==> src/rtl/bfcpu_pkg.sv <==
// Shared bfcpu microcode constants, types and loader state encoding.
package bfcpu_pkg;

  localparam int UCODE_DEPTH  = 64;
  localparam int UCODE_ADDR_W = 6;
  localparam int UCODE_WORD_W = 16;

  typedef logic [UCODE_WORD_W-1:0] ucode_word_t;
  typedef logic [UCODE_ADDR_W-1:0] ucode_addr_t;

  typedef enum logic [2:0] {
    IDLE = 3'd0,
    LO   = 3'd1,
    HI   = 3'd2,
    WR   = 3'd3,
    DONE = 3'd4,
    CSUM = 3'd5
  } loader_state_t;

  // Byte that makes the mod-256 sum of a whole image come out to zero.
  function automatic logic [7:0] csum_expect(input logic [7:0] sum);
    return (~sum) + 8'd1;
  endfunction

endpackage

==> src/rtl/ucode_loader_if.sv <==
// Write port from the microcode loader into the ucode storage array.
interface ucode_loader_if #(
  parameter int ADDR_W = 6,
  parameter int WORD_W = 16
);
  logic              wr_en;
  logic [ADDR_W-1:0] wr_addr;
  logic [WORD_W-1:0] wr_data;

  modport master (output wr_en, output wr_addr, output wr_data);
  modport slave  (input  wr_en, input  wr_addr, input  wr_data);
endinterface

==> src/rtl/pin_sync_edge.sv <==
// Synchronizes an asynchronous pin and emits a registered one-cycle pulse per rising edge.
module pin_sync_edge #(
  parameter int STAGES = 2
) (
  input  logic clk,
  input  logic rst_n,
  input  logic pin,
  output logic pulse
);

  logic [STAGES-1:0] sync_q;
  logic              last_q;

  always_ff @(posedge clk or negedge rst_n) begin
    if (!rst_n) begin
      sync_q <= '0;
      last_q <= 1'b0;
      pulse  <= 1'b0;
    end else begin
      sync_q <= {sync_q[STAGES-2:0], pin};
      last_q <= sync_q[STAGES-1];
      pulse  <= sync_q[STAGES-1] & ~last_q;
    end
  end

endmodule

==> src/rtl/ucode_loader.sv <==
// Fills the microcode store from byte-wide pin strobes, low byte first.
// Optional image checksum byte enabled by defining UCODE_LOAD_CHECKSUM_EN.
module ucode_loader
  import bfcpu_pkg::*;
#(
  parameter int DEPTH       = UCODE_DEPTH,
  parameter int ADDR_W      = UCODE_ADDR_W,
  parameter int WORD_W      = UCODE_WORD_W,
  parameter int SYNC_STAGES = 2
) (
  input  logic                  clk,
  input  logic                  rst_n,
  input  logic [7:0]            byte_in,
  input  logic                  byte_strobe,
  input  logic                  load_start,
  ucode_loader_if.master        wr,
  output logic                  busy,
  output logic                  load_done,
  output logic                  err
);

  logic [1:0]        rst_sync_q;
  logic              rst_int_n;
  logic              strobe_edge;

  loader_state_t     state_q, state_d;
  logic [ADDR_W-1:0] addr_q, addr_d;
  logic [WORD_W-1:0] data_q, data_d;
  logic              err_q, err_d;
  logic              pend_q, pend_d;
  logic [7:0]        pbyte_q, pbyte_d;
  logic              byte_evt;
  logic [7:0]        byte_sel;
  logic              last_addr;
`ifdef UCODE_LOAD_CHECKSUM_EN
  logic [7:0]        sum_q, sum_d;
`endif

  // Reset asserts immediately, releases two clocks after rst_n rises.
  always_ff @(posedge clk or negedge rst_n) begin
    if (!rst_n) rst_sync_q <= 2'b00;
    else        rst_sync_q <= {rst_sync_q[0], 1'b1};
  end
  assign rst_int_n = rst_sync_q[1];

  pin_sync_edge #(.STAGES(SYNC_STAGES)) u_strobe (
    .clk   (clk),
    .rst_n (rst_int_n),
    .pin   (byte_strobe),
    .pulse (strobe_edge)
  );

  // A byte that arrived while writing is replayed from pbyte_q.
  assign byte_evt  = strobe_edge | pend_q;
  assign byte_sel  = pend_q ? pbyte_q : byte_in;
  assign last_addr = (addr_q == ADDR_W'(DEPTH - 1));

  always_comb begin
    state_d = state_q;
    addr_d  = addr_q;
    data_d  = data_q;
    err_d   = err_q;
    pend_d  = 1'b0;
    pbyte_d = pbyte_q;
`ifdef UCODE_LOAD_CHECKSUM_EN
    sum_d   = sum_q;
`endif
    if (load_start) begin
      state_d = LO;
      addr_d  = '0;
      err_d   = 1'b0;
`ifdef UCODE_LOAD_CHECKSUM_EN
      sum_d   = 8'd0;
`endif
    end else begin
      case (state_q)
        IDLE: ;
        LO: if (byte_evt) begin
          data_d[7:0] = byte_sel;
          state_d     = HI;
`ifdef UCODE_LOAD_CHECKSUM_EN
          sum_d       = sum_q + byte_sel;
`endif
        end
        HI: if (byte_evt) begin
          data_d[15:8] = byte_sel;
          state_d      = WR;
`ifdef UCODE_LOAD_CHECKSUM_EN
          sum_d        = sum_q + byte_sel;
`endif
        end
        WR: begin
          pend_d = strobe_edge;
          if (strobe_edge) pbyte_d = byte_in;
          if (last_addr) begin
`ifdef UCODE_LOAD_CHECKSUM_EN
            state_d = CSUM;
`else
            state_d = DONE;
`endif
          end else begin
            addr_d  = addr_q + 1'b1;
            state_d = LO;
          end
        end
`ifdef UCODE_LOAD_CHECKSUM_EN
        CSUM: if (byte_evt) begin
          if (byte_sel != csum_expect(sum_q)) err_d = 1'b1;
          state_d = DONE;
        end
`endif
        DONE: if (byte_evt) err_d = 1'b1;
        default: state_d = IDLE;
      endcase
    end
  end

  always_ff @(posedge clk or negedge rst_int_n) begin
    if (!rst_int_n) begin
      state_q <= IDLE;
      addr_q  <= '0;
      data_q  <= '0;
      err_q   <= 1'b0;
      pend_q  <= 1'b0;
`ifdef UCODE_LOAD_CHECKSUM_EN
      sum_q   <= 8'd0;
`endif
    end else begin
      state_q <= state_d;
      addr_q  <= addr_d;
      data_q  <= data_d;
      err_q   <= err_d;
      pend_q  <= pend_d;
`ifdef UCODE_LOAD_CHECKSUM_EN
      sum_q   <= sum_d;
`endif
    end
  end

  always_ff @(posedge clk) begin
    pbyte_q <= pbyte_d;
  end

  assign wr.wr_en   = (state_q == WR);
  assign wr.wr_addr = addr_q;
  assign wr.wr_data = data_q;
`ifdef UCODE_LOAD_CHECKSUM_EN
  assign busy       = (state_q == LO) || (state_q == HI) || (state_q == WR) || (state_q == CSUM);
`else
  assign busy       = (state_q == LO) || (state_q == HI) || (state_q == WR);
`endif
  assign load_done  = (state_q == DONE);
  assign err        = err_q;

endmodule

==> src/flat_wrapper.sv <==
// flat-port wrapper written by rule: the top's interface ports become plain ports
module ucode_loader_flat import bfcpu_pkg::*;
#(
  parameter int DEPTH       = UCODE_DEPTH,
  parameter int ADDR_W      = UCODE_ADDR_W,
  parameter int WORD_W      = UCODE_WORD_W,
  parameter int SYNC_STAGES = 2
)
  (clk, rst_n, byte_in, byte_strobe, load_start, busy, load_done, err, wr_wr_en, wr_wr_addr, wr_wr_data);
  ucode_loader_if #(.ADDR_W(ADDR_W), .WORD_W(WORD_W)) wr_i ();
  input  logic clk;
  input  logic rst_n;
  input  logic [7:0] byte_in;
  input  logic byte_strobe;
  input  logic load_start;
  output logic busy;
  output logic load_done;
  output logic err;
  output wire logic [$bits(wr_i.wr_en)-1:0] wr_wr_en;
  output wire logic [$bits(wr_i.wr_addr)-1:0] wr_wr_addr;
  output wire logic [$bits(wr_i.wr_data)-1:0] wr_wr_data;
  assign wr_wr_en = wr_i.wr_en;
  assign wr_wr_addr = wr_i.wr_addr;
  assign wr_wr_data = wr_i.wr_data;
  ucode_loader #(.DEPTH(DEPTH), .ADDR_W(ADDR_W), .WORD_W(WORD_W), .SYNC_STAGES(SYNC_STAGES)) u_core (.clk(clk), .rst_n(rst_n), .byte_in(byte_in), .byte_strobe(byte_strobe), .load_start(load_start), .wr(wr_i), .busy(busy), .load_done(load_done), .err(err));
endmodule
==> config.mk <==
export PLATFORM = asap7
export DESIGN_NAME = ucode_loader_flat
export DESIGN_NICKNAME = d
export VERILOG_FILES = /design/src/rtl/bfcpu_pkg.sv /design/src/rtl/ucode_loader_if.sv /design/src/rtl/pin_sync_edge.sv /design/src/rtl/ucode_loader.sv /design/src/flat_wrapper.sv
export SDC_FILE = /design/constraint.sdc
export NUM_CORES = 1
export LEC_CHECK = 0
export BUFFER_PORTS_ARGS = -buffer_cell BUFx2_ASAP7_75t_R
export CORE_MARGIN = 1
export CORE_UTILIZATION = 50
export CORNER = WC
export CTS_CLUSTER_DIAMETER = 5
export DETAILED_ROUTE_END_ITERATION = 10
export PLACE_DENSITY = 0.85
export SETUP_SLACK_MARGIN = 40.0
export SLEW_MARGIN = 5
export SYNTH_ARGS = -nofsm -noshare
export SYNTH_HDL_FRONTEND = slang
export SYNTH_SLANG_ARGS = --single-unit
export TNS_END_PERCENT = 5
==> constraint.sdc <==
# times in ps, capacitances in fF
create_clock -name clk -period 633 [get_ports clk]
set_clock_uncertainty 10 [all_clocks]
set_input_delay 63.3 -clock clk [delete_from_list [all_inputs] [get_ports clk]]
set_output_delay 63.3 -clock clk [all_outputs]
set_load 2 [all_outputs]
; ---- Yosys cells after proc, flatten, opt, wreduce, memory -nomap -nowiden
; Cells that the tools add are included.
[classes]
n_addsub = 1
n_eq_ne = 9
n_mux = 14
bitwise_logic = 4
reduce_logical = 13
[ops]
columns = cell, count
row1 = two-way mux 6 bit, 3
row2 = two-way mux 3 bit, 4
row3 = one-hot mux 3 bit (4 select lines), 1
row4 = AND reduction 3 bit, 4
row5 = two-way mux 8 bit, 1
row6 = "adder 6 x 1 -> 6 bit, second input constant", 1
row7 = "equality test 3 x 2 -> 1 bit, second input constant", 2
row8 = "equality test 6 bit, second input constant", 1
row9 = "!= test 3 x 2 -> 1 bit, second input constant", 2
row10 = nonzero test 2 bit, 3
row11 = two-way mux 1 bit, 5
row12 = AND reduction 2 bit, 2
row13 = "equality test 3 x 1 -> 1 bit, second input constant", 1
row14 = "equality test 3 bit, second input constant", 1
row15 = zero test 3 bit, 1
row16 = logical OR 1 bit, 2
row17 = "!= test 2 x 1 -> 1 bit, second input constant", 1
row18 = "!= test 2 bit, second input constant", 1
row19 = inverter 1 bit, 2
row20 = OR reduction 2 bit, 1
row21 = AND 1 bit, 1
row22 = bitwise OR 1 bit, 1
[totals]
reg_bits = 41
in_bits = 12
out_inout_bits = 26
word_cells = 52

; ---- Logic depth before layout (Yosys ltp)
; Gate-level depths: netlist of run 1.
[depth]
word_depth = 4
mapped_depth = 7
ltp_nobuf = 4

; ---- Cells and area by module
; A second synthesis of run 1 with hierarchy kept.
[hier_totals]
cells_unflattened = 198
area_unflattened_um2 = 28.358
[modules_own_cells]
columns = module, n_inst, cells_per_inst, area_each_um2, seq_area_each_um2
row1 = ucode_loader, 1, 189, 26.477, 13.326
row2 = pin_sync_edge, 1, 9, 1.881, 1.516

; ---- Least setup slack after synthesis of run 1
; No wires, ideal clock.
[synth_timing]
path_type = reg2reg
start = register u_core.pend_q
end = register u_core.data_q[5] (netlist: u_core.wr.wr_data[5])
setup_time_ps = 34.0
arrival_time_ps = 341.2
required_ps = 589.0
setup_slack_ps = 247.8
path_stages_with_launch = 8
path_buffers = 3
synth_period_minus_slack_ps = 385.2
path_cell_list = DFFASRHQNx1 > BUFx6f > AND2x4 > OR5x1 > BUFx6f > BUFx12f > NAND2x1 > OA21x2
[synth_via]
elab_chain_cells = 2
elab_cells_between_ends = 3
cone_classes = 1 x mux / 1 x bitwise / 1 x reduce/logical
[synth_rtl]
columns = item, line_no
row1 = "start, declared", ucode_loader.sv:30  ; logic pend_q, pend_d;
row2 = "start signal, assigned", ucode_loader.sv:133  ; pend_q <= pend_d;
row3 = bitwise OR 1 bit, ucode_loader.sv:54  ; assign byte_evt = strobe_edge | pend_q;
row4 = AND reduction 3 bit (no source line), --
row5 = "end signal, assigned", ucode_loader.sv:131  ; data_q <= data_d;
row6 = "end, declared", ucode_loader.sv:28  ; logic [WORD_W-1:0] data_q, data_d;
; Parallel ways exist; a longest one is shown, timed or not.
; A chain may end at the register's enable or synchronous reset.

; ---- Final worst setup path of run 1
[layout_timing]
start = register u_core.state_q[2]
end = output wr_wr_en
[layout_via]
elab_chain_cells = 1
[layout_rtl]
columns = item, line_no
row1 = "start, declared", ucode_loader.sv:26  ; loader_state_t state_q, state_d;
row2 = "start signal, assigned", ucode_loader.sv:129  ; state_q <= state_d;
row3 = equality test 3 x 2 -> 1 bit, ucode_loader.sv:144  ; assign wr.wr_en = (state_q == WR);
row4 = "end, declared", flat_wrapper.sv:19  ; output wire logic [$bits(wr_i.wr_en)-1:0] wr_wr_en;
; Every way passes these cells.

==> results.toml, run 1 <==
[outcome]
status = "complete, no violations"

[min_path]
holdCritPathClass = "in -> async"

[synth]
synthCells = 196
ys_types = 26
synthFlopType = "DFFASRHQNx1"
syn_area_sq_um = 28.5
syn_area_per_cell_sq_um = 0.145
synth_seq_cells = 41
synth_warnings = 1
async_flop_share_pct = 80.5
seq_area_frac_synth_pct = 52.1

[cells_and_area]
syn2layout_area_growth_pct = 20.3
fillers = 288
stdcell_area_sq_um = 34.3
mostFrequentLayoutCells = "BUFx2 (58), TIEHIx1 (34), DFFASRHQNx1 (33), INVx1 (31), NAND2x1 (29)"
final_common_cell = "BUFx2"
multiInputGateArea_sq_um = 10.3
regArea_sq_um = 14.8
fin_nets = 287
drive_gt1_share_pct = 37.0
n_antenna_cell = 0

[critical_path]
crit_path_start_kind = "flip-flop"
critPathMaxFanout = 9
critPathKind = "reg -> out"
rrSetupSlack_ps = 198
r2r_cells = 4
worstPathRequired_ps = 560
critPathCaptureType = "primary output"
critPathArrivalTime_ps = 399

[floorplanning]
initial_core_util_pct = 52.0
die_h_um = 9.55
die_w_um = 9.55
rows = 27
coreArea_sq_um = 54.7
die-area_sq_um = 91.1
pin_count = 38

[placed_design]
placed_area_sq_um = 32.6
place_hpwl_um = 325
portBuffers = 37
place.gp.congestion = 0.534

[global_routing]
gr-usage-m2_pct = 15.0
grt_pass1_wl_um = 726
grt_pass1_vias = 1667
grt_util_m3_pct = 10.9
top_usage_layer = "M2"
track_usage_pct = 6.35
grt_overflow = 0
grt_start_max_net_pins = 32
grtUsagem4_pct = 2.57

[clock_tree]
htree_levels = 2
root_buffer = "BUFx2"
cts_tree = "done"
clockBufferDepth = 2
cts_buffers = 5
cts_hold_buffers = 9
clk_pin_slew_ps = 57
cts_setup_buffers = 0
clkLatencyLatePin_ps = 80
cts-resized-gates = 0
numClockSinks = 41

[routing]
viasPerCell = 5.66
drtAntennaViolNets = 0
drt_iter0_drc = 30
wl_per_cell_um = 1.32
drc = 0
vias = 1867
drt_first_pass_iters = 2
wl_um = 436

[sta]
finalSetupViolations = 0
slew_viol_final = 0
finalCritPeriodShare_pct = 74.6
fmax_mhz = 2120
setup-tns-final_ps = 0
maxSlewHeadroom_pct = 31.1
min_period_ps = 472
rsz0062_at_grt = "no"
worst_slew_pin_slew_ps = 220
hold_viol_final = 0

[power_and_ir_drop]
total_power_mw = 0.130
p_leak_nw = 324
p_per_area_nw_per_um2 = 3800
peakVddDrop_mv = 0.955

[flow_run]
max_cap_violations = 0
[area by class of cell]
type,count,area share [%]
Inverter,34,4.60
Timing Repair Buffer,52,11.1
Clock buffer,7,1.79
Multi-Input combinational cell,107,30.1
Clock inverter,1,0.213
Tap cell,54,4.60
Tie cell,34,4.34
Sequential cell,41,43.3
[power breakdown]
part	total (mW)	internal [mW]	leakage (nW)	switching (mW)
Clock	0.0307	0.0122	10.0	0.0185
Sequential	0.0671	0.0605	104	0.00644
Combinational	0.0323	0.0177	210	0.0144
[kinds of logic after synthesis]
family          synth area share [%]
compound gates                  15.5
buf+inv                         11.5
flops                           52.1
other cells                    0.154
simple gates                    20.7
[path summary, 6_finish.rpt]
path,end,from
min in group clk,u_core.wr.wr_addr[5],load_start
worst min-delay path,u_core.rst_sync_q[1],rst_n
max in group asynchronous,u_core.state_q[0],u_core.rst_sync_q[1]
worst min register to register,u_core.rst_sync_q[1],u_core.rst_sync_q[0]
worst max register to register,u_core.pbyte_q[0],u_core.state_q[2]
worst max-delay path,wr_wr_en,u_core.state_q[2]
[metrics by stage]
| step | setup slack, ps | hold slack [ps] | utilization, % | std cells |
|---|---|---|---|---|
| after global routing | 142 | 9.31 | 62.6 | 330 |
| after floorplan | 248 | 25.1 | - | 229 |
| after global placement | 208 | 45.4 | 59.5 | 308 |
| after CTS | 160 | 0.229 | 62.0 | 325 |
| after detailed placement | 207 | 46.0 | 59.5 | 308 |
| final | 161 | 16.5 | 62.6 | 330 |
[synthesized netlist by cell type, types with 2 or more instances]
library cell  count  area (sq um)
AND2x2            4         0.350
AND3x1            3         0.262
AND4x1            2         0.204
AO21x1            7         0.612
BUFx12f           2         0.525
BUFx2             4         0.292
BUFx3             2         0.175
BUFx6f            5         0.729
DFFASRHQNx1      33          12.5
DFFHQNx1          8          2.33
INVx1            32          1.40
NAND2x1          29          2.54
NOR2x1           10         0.875
OA211x2           3         0.350
OA21x2           28          2.86
OAI22x1           2         0.292
OR2x2             3         0.262
OR3x1             7         0.612
OR4x1             3         0.306
OR5x1             3         0.350
[metal layers]
| layer | share of wire [%] | wire length [um] |
|---|---|---|
| M2 | 39 | 170 |
| M3 | 45 | 198 |
| M4 | 9.6 | 42 |
| M5 | 5.5 | 24 |
| M6 | 0 | 0 |
| M7 | 0 | 0 |
[sequential cells by signal, summed over array words and instances (netlist names), 2 cells and up]
| name | flops |
|---|---|
| u_core.wr.wr_data | 16 |
| u_core.pbyte_q | 8 |
| u_core.wr.wr_addr | 6 |
| u_core.state_q | 3 |
| u_core.rst_sync_q | 2 |
| u_core.u_strobe.sync_q | 2 |
[critical path, cell delays in order, from the launching register on]
cell	delay, ps
DFFASRHQNx1	154
NAND2x1	100
INVx2	26
BUFx2	39
Power figures use the tool's default switching activity.
==> inputs of run 2 (changes only) <==
ABC_AREA = 1   (was default)
PLACE_DENSITY = 0.87   (was 0.85)
clock period = 430 ps   (was 633 ps; I/O delays follow)
==> results.toml, run 2 <==
[outcome]
status = "complete, no violations"

[sta]
worst_hold_slack_ps = 15.4
min_period_ps = 389
hold_viol_final = 0
worst_slew_pin_slew_ps = 201
rsz0062_at_grt = "yes"
finalCritPeriodShare_pct = 90.4
maxSlewHeadroom_pct = 37.1
slew_viol_final = 0
fmax_mhz = 2570
finalSetupViolations = 0
setup_ws_ps = 41.2
setup-tns-final_ps = 0

[synth]
synth_common_cells = "INVx1 (47), DFFASRHQNx1 (33), NAND2x1 (20)"
yosys.cell_count.top_type = "INVx1"
synth_warnings = 1
synthFlopType = "DFFASRHQNx1"
ys_types = 29
yosys-top-cells-area = "DFFASRHQNx1 (40%), DFFHQNx1 (7.4%), INVx1 (6.5%)"
synth_top_area_share_pct = 39.8
synth_seq_cells = 41
syn_area_per_cell_sq_um = 0.145
seq_area_frac_synth_pct = 47.2
synth_top_area_cell = "DFFASRHQNx1"
synthCells = 217
async_flop_share_pct = 80.5
syn_area_sq_um = 31.4

[placed_design]
pre_cts_ws_ps = 50.9
place_hpwl_um = 363
portBuffers = 37
place.gp.congestion = 0.535
placed_area_sq_um = 36.3

[power_and_ir_drop]
p_sw_mw = 0.129
p_per_area_nw_per_um2 = 8420
pwr-share-comb_pct = 47.1
p_int_mw = 0.208
pwr-share-seq_pct = 40.0
peakVddDrop_mv = 2.00
power.share.switching_pct = 38.3
clkPwrFrac_pct = 12.9
p_leak_nw = 391

[critical_path]
crit_path_start_kind = "flip-flop"
critPathCaptureType = "flip-flop"
critPathMaxFanout = 16
critPathKind = "reg -> reg"
critPathArrivalTime_ps = 439
worstPathRequired_ps = 480

[global_routing]
grt_pass1_wl_um = 849
track_usage_pct = 6.61
grt_overflow = 0
grt_start_max_net_pins = 32
grt_pass1_vias = 2022

[floorplanning]
die_w_um = 9.93
rows = 29
die_h_um = 9.93
pin_count = 38
die-area_sq_um = 98.6
initial_core_util_pct = 50.9
coreArea_sq_um = 61.7

[clock_tree]
root_buffer = "BUFx2"
clockBufferDepth = 2
cts_buffers = 5
clk_pin_slew_ps = 62
htree_levels = 2
cts_tree = "done"
numClockSinks = 41
clkLatencyLatePin_ps = 84

[routing]
drt_iter0_drc = 23
vias = 2110
drt_first_pass_iters = 3
drc = 0
drtAntennaViolNets = 0
viasPerCell = 5.40
wl_um = 510
wl_per_cell_um = 1.30

[cells_and_area]
fillers = 317
drive_gt1_share_pct = 39.0
mostFrequentLayoutCells = "BUFx2 (81), INVx1 (45), TIEHIx1 (34), DFFASRHQNx1 (33), NAND2x1 (20)"
n_antenna_cell = 0
fin_nets = 344
stdcell_area_sq_um = 40.2
largest_register_ffs = 16
syn2layout_area_growth_pct = 27.7
final_common_cell = "BUFx2"

[flow_run]
max_cap_violations = 0

[min_path]
holdCritPathClass = "in -> async"
run 2: changes by cell type in the layout (fill, tap and decap cells not counted), sizes merged, moves of 5 or more:
cell,previous run,this run
BUF,59,88
INV,35,52
OA21,28,14
OAI21,1,13
AO21,7,18
NOR2,10,21
NAND3,0,8
OR3,7,0
AOI21,0,6
NAND2,29,24
run 2: cell families (layout without fill, tap and decap cells):
group / count (synthesis) / count (layout) / synth area share, %
and+or+nand+nor: 62 / 62 / 21.5
xor gates and xnor gates: 2 / 2 / 1.02
DFF: 41 / 41 / 47.2
AOI/OAI and AO/OA: 54 / 54 / 18.7
other: 1 / 34 / 0.139
buffers and inverters: 57 / 140 / 11.4
run 2: repair_timing:
action / CTS / global route
setup buffers: 3 / 13
endpoints found under the hold margin: 14 / 0
hold buffers: 25 / 0
setup endpoints to repair: 5 / 12
resized for setup: 0 / 5
pin swaps: 0 / 2
run 2: area by class of cell:
type | count | area (sq um) | area share (%)
sequential | 41 | 14.8 | 37.0
timing repair buffer | 83 | 6.27 | 15.6
clock buffer | 5 | 0.365 | 0.908
multi-input combinational | 118 | 13.0 | 32.3
tie | 34 | 1.49 | 3.70
clock inverter | 3 | 0.262 | 0.654
inverter | 49 | 2.27 | 5.66
tap | 58 | 1.69 | 4.21
run 2: worst max-delay path, stage by stage, from the launching register on:
cell and delay, ps:
DFFASRHQNx1 136, INVx5 26, BUFx2 43, NOR3x1 33, AND2x4 55, NAND2x1 25, OA21x2 34
run 2: per-layer routing:
layer	up-vias	wire, um	global-route usage (%)	share of wire, %
M7	-	0	0	0
M6	0	0	0	0
M5	0	21	2.93	4.1
M4	30	44	2.27	8.6
M3	105	270	14.0	53
M2	1119	174	13.1	34
M1	856	-	-	-
run 2: path summary, 6_finish.rpt:
path	start	cells past startpoint	end	slack [ps]
setup / recovery	u_core.state_q[0]	6	u_core.wr.wr_data[15]	41
setup reg to reg	u_core.state_q[0]	6	u_core.wr.wr_data[15]	41
hold reg to reg	u_core.rst_sync_q[0]	1	u_core.rst_sync_q[1]	57
hold / removal	rst_n	5	u_core.rst_sync_q[1]	15
min in group clk	load_start	4	u_core.wr.wr_addr[1]	16
max in group asynchronous	u_core.rst_sync_q[1]	1	u_core.err	242
run 2: power by group through the flow:
| stage | registers [mW] | clock network (mW) | logic [mW] |
|---|---|---|---|
| 2_1_floorplan | 0.138 | 0 | 0.113 |
| 3_3_place_gp | 0.139 | 0 | 0.139 |
| 3_5_place_dp | 0.140 | 0 | 0.141 |
| 4_1_cts | 0.136 | 0.0444 | 0.147 |
| 5_1_grt | 0.137 | 0.0469 | 0.168 |
| 6_report | 0.135 | 0.0436 | 0.159 |
run 2: per-stage QoR:
stage          total power, mW  std cells  utilization (%)
2_1_floorplan            0.250        250                -
4_1_cts                  0.327        378             63.2
3_3_place_gp             0.279        342             58.8
5_1_grt                  0.352        391             65.0
3_5_place_dp             0.281        342             58.8
6_report                 0.338        391             65.0
==> inputs of run 3 (changes only) <==
CELL_PAD_IN_SITES_DETAIL_PLACEMENT = 1   (was default)
CELL_PAD_IN_SITES_GLOBAL_PLACEMENT = 1   (was default)
CORE_UTILIZATION = 41   (was 50)
PLACE_DENSITY = 0.88   (was 0.87)
==> results.toml, run 3 (same netlist as run 2, synthesis figures left out) <==
[critical_path]
cp_cell_sequence = "BUFx3 -> AND2x4 -> NOR2x1 -> BUFx3"
r2r_start = "u_core.state_q[0]"
worstPathRequired_ps = 377
rrSetupSlack_ps = 48
slowest_stage = "DFFASRHQNx1"
critPathCaptureType = "primary output"
r2r_end = "u_core.pbyte_q[7]"
critPathKind = "reg -> out"
cpMostUsedCell = "BUFx3"
r2r_cells = 7
crit_path_start_kind = "flip-flop"
critPathArrivalTime_ps = 346
critPathMaxFanout = 3
slowest_delay_ps = 132

[sta]
hold_viol_final = 0
min_period_ps = 399
finalSetupViolations = 0
worst_slew_pin_slew_ps = 208
rsz0062_at_grt = "yes"
slew_viol_final = 0
fmax_mhz = 2510
setup-tns-final_ps = 0
finalCritPeriodShare_pct = 92.8
maxSlewHeadroom_pct = 34.9

[clock_tree]
clk_pin_slew_ps = 64
clockBufferDepth = 2
numClockSinks = 41
root_buffer = "BUFx2"
cts_buffers = 5
clkLatencyLatePin_ps = 84
cts_tree = "done"
htree_levels = 2

[power_and_ir_drop]
p_leak_nw = 391
p_per_area_nw_per_um2 = 8390
p_sw_mw = 0.132
p_int_mw = 0.206
clkPwrFrac_pct = 13.1
total_power_mw = 0.339
peakVddDrop_mv = 2.03
power.share.switching_pct = 38.9
pwr-share-comb_pct = 47.0
pwr-share-seq_pct = 39.9

[routing]
viasPerCell = 5.44
wl_per_cell_um = 1.48
vias = 2167
drc = 0
drt_first_pass_iters = 2
drtAntennaViolNets = 0
wl_um = 591
drt_iter0_drc = 46

[cells_and_area]
drive_gt1_share_pct = 38.9
largest_register_ffs = 16
fin_nets = 345
mostFrequentLayoutCells = "BUFx2 (82), INVx1 (46), TIEHIx1 (34), DFFASRHQNx1 (33), NAND2x1 (20)"
syn2layout_area_growth_pct = 28.3
n_antenna_cell = 0
final_common_cell = "BUFx2"

[floorplanning]
pin_count = 38
die_h_um = 10.8
rows = 32
die_w_um = 10.8
coreArea_sq_um = 75.1
initial_core_util_pct = 41.8
die-area_sq_um = 116

[outcome]
status = "complete, no violations"

[min_path]
worstHoldPathCells = 4
holdCritPathClass = "in -> reg"
holdCritStartpoint = "byte_strobe"
min_to = "u_core.u_strobe.sync_q[0]"

[placed_design]
place.gp.congestion = 0.500
portBuffers = 37
place_hpwl_um = 405

[flow_run]
max_cap_violations = 0

[global_routing]
grt_start_max_net_pins = 32
grt_overflow = 0
grt_pass1_wl_um = 950
track_usage_pct = 6.63
grt_pass1_vias = 2108
-- run 3: worst max path at each step --
| stage | startpoint | end | slack [ps] | depth (start not counted) |
|---|---|---|---|---|
| floorplan | u_core.state_q[2] | u_core.wr.wr_data[10] | 64 | 7 |
| global placement | u_core.state_q[2] | u_core.pbyte_q[6] | 55 | 5 |
| detailed placement | u_core.state_q[0] | u_core.wr.wr_data[6] | 48 | 5 |
| CTS | u_core.state_q[2] | load_done | 38 | 4 |
| global route | u_core.state_q[0] | busy | 19 | 4 |
| finish | u_core.state_q[0] | busy | 31 | 4 |
-- run 3: power groups by stage --
stage	clock, mW	combinational (mW)	sequential [mW]
floorplan	0	0.113	0.138
global placement	0	0.141	0.139
detailed placement	0	0.143	0.140
CTS	0.0448	0.158	0.135
global route	0.0476	0.168	0.137
finish	0.0443	0.159	0.135
-- run 3: final cells by class --
class                   count  area [sq um]
clock buffers               5         0.365
clock inverters             3         0.262
fillers                   566          34.8
inverters                  49          2.26
multi-input cells         118          13.0
flip-flops and latches     41          14.8
well taps                  64          1.87
tie cells                  34          1.49
repair buffers             84          6.23
-- run 3: per-layer routing --
| metal | wire length (um) | vias to the layer above | GRT usage (%) |
|---|---|---|---|
| M6 | 0 | 0 | 0 |
| M2 | 218 | 1195 | 13.6 |
| M7 | 0 | - | 0 |
| M1 | - | 858 | - |
| M5 | 24 | 0 | 2.50 |
| M3 | 298 | 87 | 13.8 |
| M4 | 50 | 27 | 2.58 |
-- run 3: what timing repair did --
action / in CTS / in global routing
endpoints found under the hold margin: 14 / 0
gates resized for setup: 2 / 2
gates cloned: 0 / 0
hold buffers: 25 / 0
setup buffers: 10 / 7
pin swaps: 0 / 1
endpoints found under the setup margin: 8 / 6
-- run 3: critical path: cells and delay by family, from the launching register on --
kind / cells / cell delay [ps]
flops: 1 / 132
buf+inv: 2 / 79
simple gates: 2 / 50
-- run 3: metrics by stage --
step           area [sq um]  std cells  setup WS, ps  hold WS (ps)  utilization, %
6_report               40.3        398          30.9          15.0            53.7
5_1_grt                40.3        398          19.0          8.49            53.7
4_1_cts                39.8        391          38.3          12.1            53.0
3_5_place_dp           36.5        348          48.0          25.7            48.6
3_3_place_gp           36.5        348          55.1          25.4            48.6
2_1_floorplan          32.9        250          63.8          4.75               -
